--- src/rtl/param_universal_shift_register_if.sv ---
// Control/data bundle for the universal shift register.
// The master side drives mode, data and burst requests; the slave side returns register state.
interface param_universal_shift_register_if #(
  parameter int WIDTH = 8,
  parameter int CNT_W = 4
);
  logic             en;
  logic [2:0]       sel;
  logic [WIDTH-1:0] parin;
  logic             sin_r;
  logic             sin_l;
  logic             start;
  logic [CNT_W-1:0] cnt;
  logic [WIDTH-1:0] out;
  logic             sout_r;
  logic             sout_l;
  logic             busy;
  logic             done;

  modport master (
    output en, sel, parin, sin_r, sin_l, start, cnt,
    input  out, sout_r, sout_l, busy, done
  );

  modport slave (
    input  en, sel, parin, sin_r, sin_l, start, cnt,
    output out, sout_r, sout_l, busy, done
  );
endinterface

--- src/rtl/param_universal_shift_register.sv ---
// WIDTH-bit universal shift register with per-cycle modes and a counted burst engine.
// Bursts repeat one shift/rotate mode cnt times under a start/busy/done handshake.
module param_universal_shift_register #(
  parameter int WIDTH = 8,
  parameter int CNT_W = 4
) (
  input logic clk,
  input logic clr,
  param_universal_shift_register_if.slave bus
);

  typedef enum logic [0:0] {
    IDLE = 1'b0,
    RUN  = 1'b1
  } state_e;

  localparam logic [CNT_W-1:0] CNT_ZERO = {CNT_W{1'b0}};
  localparam logic [CNT_W-1:0] CNT_ONE  = {{(CNT_W-1){1'b0}}, 1'b1};

  state_e           state_q, state_d;
  logic [CNT_W-1:0] rem_q, rem_d;
  logic [2:0]       mreg_q, mreg_d;
  logic [WIDTH-1:0] data_q, data_d;
  logic             done_q, done_d;

  // One step of the selected mode applied to the current contents.
  function automatic logic [WIDTH-1:0] step_op(
    input logic [2:0]       mode,
    input logic [WIDTH-1:0] cur,
    input logic             s_r,
    input logic             s_l,
    input logic [WIDTH-1:0] par
  );
    logic [WIDTH-1:0] nxt;
    case (mode)
      3'b001:  nxt = {s_r, cur[WIDTH-1:1]};
      3'b010:  nxt = {cur[WIDTH-2:0], s_l};
      3'b011:  nxt = par;
      3'b100:  nxt = {cur[0], cur[WIDTH-1:1]};
      3'b101:  nxt = {cur[WIDTH-2:0], cur[WIDTH-1]};
      3'b110:  nxt = {cur[WIDTH-1], cur[WIDTH-1:1]};
      default: nxt = cur;
    endcase
    return nxt;
  endfunction

  // Only genuine shift/rotate modes can be repeated; hold and load requests just acknowledge.
  function automatic logic burstable(input logic [2:0] mode);
    logic ok;
    case (mode)
      3'b001, 3'b010, 3'b100, 3'b101, 3'b110: ok = 1'b1;
      default:                                ok = 1'b0;
    endcase
    return ok;
  endfunction

  // Next-state, counter, datapath and done-pulse logic.
  always_comb begin
    state_d = state_q;
    rem_d   = rem_q;
    mreg_d  = mreg_q;
    data_d  = data_q;
    done_d  = 1'b0;
    if (bus.en) begin
      case (state_q)
        IDLE: begin
          if (bus.start) begin
            if (burstable(bus.sel) && (bus.cnt != CNT_ZERO)) begin
              mreg_d  = bus.sel;
              rem_d   = bus.cnt;
              state_d = RUN;
            end else begin
              done_d = 1'b1;
            end
          end else begin
            data_d = step_op(bus.sel, data_q, bus.sin_r, bus.sin_l, bus.parin);
          end
        end
        RUN: begin
          data_d = step_op(mreg_q, data_q, bus.sin_r, bus.sin_l, bus.parin);
          rem_d  = rem_q - CNT_ONE;
          if (rem_q == CNT_ONE) begin
            state_d = IDLE;
            done_d  = 1'b1;
          end else begin
            state_d = RUN;
          end
        end
        default: state_d = IDLE;
      endcase
    end else begin
      state_d = state_q;
    end
  end

  // State, counter, latched mode and register contents.
  always_ff @(posedge clk or posedge clr) begin
    if (clr) begin
      state_q <= IDLE;
      rem_q   <= CNT_ZERO;
      mreg_q  <= 3'b000;
      data_q  <= {WIDTH{1'b0}};
      done_q  <= 1'b0;
    end else begin
      state_q <= state_d;
      rem_q   <= rem_d;
      mreg_q  <= mreg_d;
      data_q  <= data_d;
      done_q  <= done_d;
    end
  end

  assign bus.out    = data_q;
  assign bus.sout_r = data_q[0];
  assign bus.sout_l = data_q[WIDTH-1];
  assign bus.busy   = (state_q == RUN);
  assign bus.done   = done_q;

endmodule

--- src/flat_wrapper.sv ---
// flat-port wrapper written by rule: the top's interface ports become plain ports
module param_universal_shift_register_flat 
#(
  parameter int WIDTH = 8,
  parameter int CNT_W = 4
)
  (clk, clr, bus_en, bus_sel, bus_parin, bus_sin_r, bus_sin_l, bus_start, bus_cnt, bus_out, bus_sout_r, bus_sout_l, bus_busy, bus_done);
  param_universal_shift_register_if #(.WIDTH(WIDTH), .CNT_W(CNT_W)) bus_i ();
  input logic clk;
  input logic clr;
  input wire logic [$bits(bus_i.en)-1:0] bus_en;
  input wire logic [$bits(bus_i.sel)-1:0] bus_sel;
  input wire logic [$bits(bus_i.parin)-1:0] bus_parin;
  input wire logic [$bits(bus_i.sin_r)-1:0] bus_sin_r;
  input wire logic [$bits(bus_i.sin_l)-1:0] bus_sin_l;
  input wire logic [$bits(bus_i.start)-1:0] bus_start;
  input wire logic [$bits(bus_i.cnt)-1:0] bus_cnt;
  output wire logic [$bits(bus_i.out)-1:0] bus_out;
  output wire logic [$bits(bus_i.sout_r)-1:0] bus_sout_r;
  output wire logic [$bits(bus_i.sout_l)-1:0] bus_sout_l;
  output wire logic [$bits(bus_i.busy)-1:0] bus_busy;
  output wire logic [$bits(bus_i.done)-1:0] bus_done;
  assign bus_i.en = bus_en;
  assign bus_i.sel = bus_sel;
  assign bus_i.parin = bus_parin;
  assign bus_i.sin_r = bus_sin_r;
  assign bus_i.sin_l = bus_sin_l;
  assign bus_i.start = bus_start;
  assign bus_i.cnt = bus_cnt;
  assign bus_out = bus_i.out;
  assign bus_sout_r = bus_i.sout_r;
  assign bus_sout_l = bus_i.sout_l;
  assign bus_busy = bus_i.busy;
  assign bus_done = bus_i.done;
  param_universal_shift_register #(.WIDTH(WIDTH), .CNT_W(CNT_W)) u_core (.clk(clk), .clr(clr), .bus(bus_i));
endmodule
--- config.mk ---
export PLATFORM = ihp-sg13g2
export DESIGN_NAME = param_universal_shift_register_flat
export DESIGN_NICKNAME = d
export VERILOG_FILES = /design/src/rtl/param_universal_shift_register_if.sv /design/src/rtl/param_universal_shift_register.sv /design/src/flat_wrapper.sv
export SDC_FILE = /design/constraint.sdc
export NUM_CORES = 1
export LEC_CHECK = 0
export ABC_CLOCK_PERIOD_IN_PS = 2600
export BUFFER_PORTS_ARGS = -buffer_cell sg13g2_buf_1
export CAP_MARGIN = 0
export CORE_MARGIN = 20
export CORE_UTILIZATION = 53
export CTS_CLUSTER_DIAMETER = 80
export DETAILED_ROUTE_END_ITERATION = 7
export PLACE_DENSITY_LB_ADDON = 0.05
export SYNTH_ARGS = -nofsm -noshare
export SYNTH_HDL_FRONTEND = slang
export SYNTH_SLANG_ARGS = --single-unit
--- constraint.sdc ---
create_clock -name clk -period 2.6 [get_ports clk]
set_clock_uncertainty 0.2 [all_clocks]
set_input_delay 0.52 -clock clk [delete_from_list [all_inputs] [get_ports clk]]
set_output_delay 0.52 -clock clk [all_outputs]
set_load 0.05 [all_outputs]
==> summary by stage <==
GRT
The Metal3 global-route usage is between 10% and 20%. The first global-routing pass estimated 11320 µm of wire. The via count of the first global-routing pass is between 1500 and 2000.

The global-route Metal2 utilization is a little under a fifth. For this run, global-route usage on Metal4 was measured as less than 1%. Across every metal layer, demand over resource in global routing totals approximately 8%. After global routing the overflow that remains totals 0. The global routing stage identified its most utilized layer as Metal2. The initial antenna violation count was 0.

The largest net degree at the start of global routing is 9.

Run status
The run finished with clean final reports.

Final layout
The final instance count without filler cells is 254. The finished cells cover between 3000 and 4000 µm². The number of diodes is 0.

The share of final-layout standard cells stronger than drive strength 1 is ~3.5%. The final standard cell utilization of the core is a little under two thirds. The net count of the finished layout is approximately 270. The post-synthesis to final-layout area growth is 9.741%.

Power and ir drop
The power per cell area is 508.2 nW/µm². Across the VDD grid, the largest voltage drop is 3.371 mV. The reported leakage power is roughly 0.13 µW.

Logic synthesis
The synthesis warning total is 1. The most instantiated flip-flop cell in the synthesis netlist is sg13g2_dfrbpq_1. The most area-hungry cell type in the Yosys netlist is sg13g2_dfrbpq_1. The count of cell types in the netlist is 29. Counting flops and latches in the post-synthesis netlist gives 17. The sequential fraction of the synthesis area is approximately 29%. The share of the synthesized area in the top cell type is just under 30%. Synthesis handed over a netlist of 210 instances.

After synthesis, the most frequently instantiated cells are sg13g2_a21oi_1, sg13g2_dfrbpq_1, sg13g2_a22oi_1, sg13g2_nand2_1, sg13g2_a221oi_1. The number of nets produced by synthesis is roughly 230. The synthesized area divided by synthesized cell count is approximately 14 µm². The most instantiated library cell after synthesis is sg13g2_a21oi_1.

In the post-synthesis netlist, the biggest area contributors are sg13g2_dfrbpq_1, sg13g2_mux2_1, sg13g2_a21oi_1. The mapped netlist covers 2869 µm².

Setup path
The largest fanout on the critical path is 8. The worst register-to-register path begins at u_core.mreg_q[1]$_DFFE_PP0P_. The worst setup path startpoint is u_core.mreg_q[1]$_DFFE_PP0P_. The kind of end point of the critical path is a flop. The worst setup path is of the flop to flop kind. STA puts the critical path data required time at around 2.5 ns. The worst endpoint data arrival time is 1.64 ns.

The launching element type of the critical path is a flop.

Clock network
The TritonCTS clock tree is done. At the later pin of the worst-skew pair, clock insertion delay measures 0.19 ns. The number of setup buffers added after CTS is 0.

For this design, the sink count on the clock tree is 17. The H-tree generated during clock tree synthesis spans 2 levels. After clock tree synthesis, the clock-pin slew on the worst setup and hold paths is approximately 0.050 ns. The number of buffers inserted for hold repair after clock tree synthesis is 0. The number of buffers created by CTS is 5. No sink is reached through more buffers than the 2 on the longest clock path. Post-CTS repair changed the size of 0 cells.

The tree is rooted in a sg13g2_buf_4.

Placement
The count of port buffers added during placement is 32. Including well taps, the total number of placed cells is approximately 250. After legalization and detailed placement, the total HPWL measured 5463 µm. The weighted congestion reported at the end of routability-driven placement is approximately 0.5. The post-place instance area is between 3000 and 4000 µm².

Route
The post-route DRC violation count is 0. The first routing iteration left 225 violations. The number of detailed-routing iterations run before antenna repair is 4. The average wire per cell in the routed design is 27.17 µm. The remaining antenna violation count is 0. The via count of the routed design is about 1800.

The per-cell via count in the routed design is 6.996. Wires add up to 6902 µm.

STA
The minimum clock period after layout is between 1.5 and 2 ns. The count of pins over their slew limit was 0. The final count of negative-setup-slack endpoints is 0. Across all hold checks on the routed design, the worst slack comes to 0.1385 ns. The part of the cycle the worst path needs is slightly below 70%.

Setup repair after global routing left no endpoint under its margin. Adding up every negative setup slack in the final design gives 0 ns. The max-fanout violation count is 0.

The worst pin sits at a relative slew slack of 85.48%. The maximum operating frequency is 558.4 MHz. The final hold violation count came to 0. The slew at the pin closest to its max-slew limit is about 0.36 ns.

Hold path
The kind of path behind the tightest hold check is flop to flop. The beginning of the worst hold path is u_core.rem_q[0]$_DFFE_PP0P_.

Floorplan
The area of the die is 12900 µm². 33 I/O pins were placed. The starting density of the core is 57.79%. For this floorplan the total number of well-tap instances is 0. The region available for standard cell placement spans ~5000 µm². Row generation in the floorplan step produced 18 rows. The die outline height is about 110 µm. The die is 113.6 µm wide.

Run
The max-cap violation count is 0.
[path summary, 6_finish.rpt]
path                                            endpoint  slack, ns  depth (start not counted)
max                        u_core.bus.out[6]$_DFFE_PP0P_       0.81                          7
min reg2reg                  u_core.rem_q[0]$_DFFE_PP0P_       0.14                          1
min                          u_core.rem_q[0]$_DFFE_PP0P_       0.14                          1
max in group asynchronous  u_core.bus.out[6]$_DFFE_PP0P_       1.47                          3
min in group asynchronous   u_core.mreg_q[0]$_DFFE_PP0P_       0.45                          2
max reg2reg                u_core.bus.out[6]$_DFFE_PP0P_       0.81                          7
[cell families (layout without fill, tap and decap cells)]
| logic type | count (synthesis) | count (layout) | synth area share [%] |
|---|---|---|---|
| mux | 13 | 13 | 8.920 |
| flops | 17 | 17 | 29.04 |
| buf+inv | 30 | 74 | 9.363 |
| simple gates | 79 | 79 | 25.50 |
| compound gates | 71 | 71 | 27.18 |
[flip-flops by register name, indices dropped and copies added, names as in the netlist]
| register | count |
|---|---|
| u_core.rem_q | 4 |
| u_core.bus.busy | 1 |
| u_core.bus.done | 1 |
| u_core.mreg_q | 3 |
| u_core.bus.out | 8 |
[worst max-delay path, cell delays in order, from the launching register on]
cell	delay, ns
sg13g2_dfrbpq_1	0.27
sg13g2_buf_1	0.23
sg13g2_nor2b_1	0.21
sg13g2_buf_1	0.22
sg13g2_nor2_1	0.16
sg13g2_mux2_1	0.17
sg13g2_a22oi_1	0.10
sg13g2_a22oi_1	0.09
[layer usage]
metal / wire, µm / share of wire [%]
Metal3: 3374 / 49
Metal2: 3106 / 45
Metal5: 39 / 0.57
Metal4: 381 / 5.5
[final cells by class]
| cell class | count | area (µm²) |
|---|---|---|
| Clock buffer | 5 | 72.58 |
| Clock inverter | 3 | 16.33 |
| Fill cell | 280 | 1816 |
| Inverter | 11 | 59.88 |
| Multi-Input combinational cell | 163 | 1767 |
| Sequential cell | 17 | 832.8 |
| Timing Repair Buffer | 55 | 399.2 |
[through the flow]
step,power [µW],setup WS [ns]
finish,1600,0.8093
global route,1707,0.7133
CTS,1593,0.8280
detailed placement,1445,0.6721
global placement,1429,0.7185
floorplan,1248,1.042
[where the power goes]
part / internal [µW] / switching, µW
combinational: 313 / 508
sequential: 519 / 116
clock: 74.2 / 69.5
total: 906 / 694
[cell usage in the layout (no fill, tap or decap)]
master	netlist	final
sg13g2_buf_4	2	5
sg13g2_o21ai_1	11	11
sg13g2_mux4_1	1	1
sg13g2_nand3_1	10	10
sg13g2_mux2_1	12	12
sg13g2_nor2_2	1	1
sg13g2_and2_1	5	5
sg13g2_nand3b_1	7	7
sg13g2_nor2b_1	9	9
sg13g2_a221oi_1	13	13
sg13g2_or2_1	2	2
sg13g2_and3_2	1	1
sg13g2_a22oi_1	16	16
sg13g2_nand4_1	6	6
sg13g2_nor3_1	4	4
sg13g2_a21o_1	10	10
sg13g2_and3_1	1	1
sg13g2_dfrbpq_1	17	17
sg13g2_a21oi_1	21	21
sg13g2_or3_1	1	1
sg13g2_nor2b_2	2	2
sg13g2_nand2b_1	5	5
sg13g2_buf_1	10	55
sg13g2_inv_1	11	14
sg13g2_nor2_1	9	9
sg13g2_nand2_1	15	15
sg13g2_nor4_1	1	1
(Power assumes the default switching activity.)
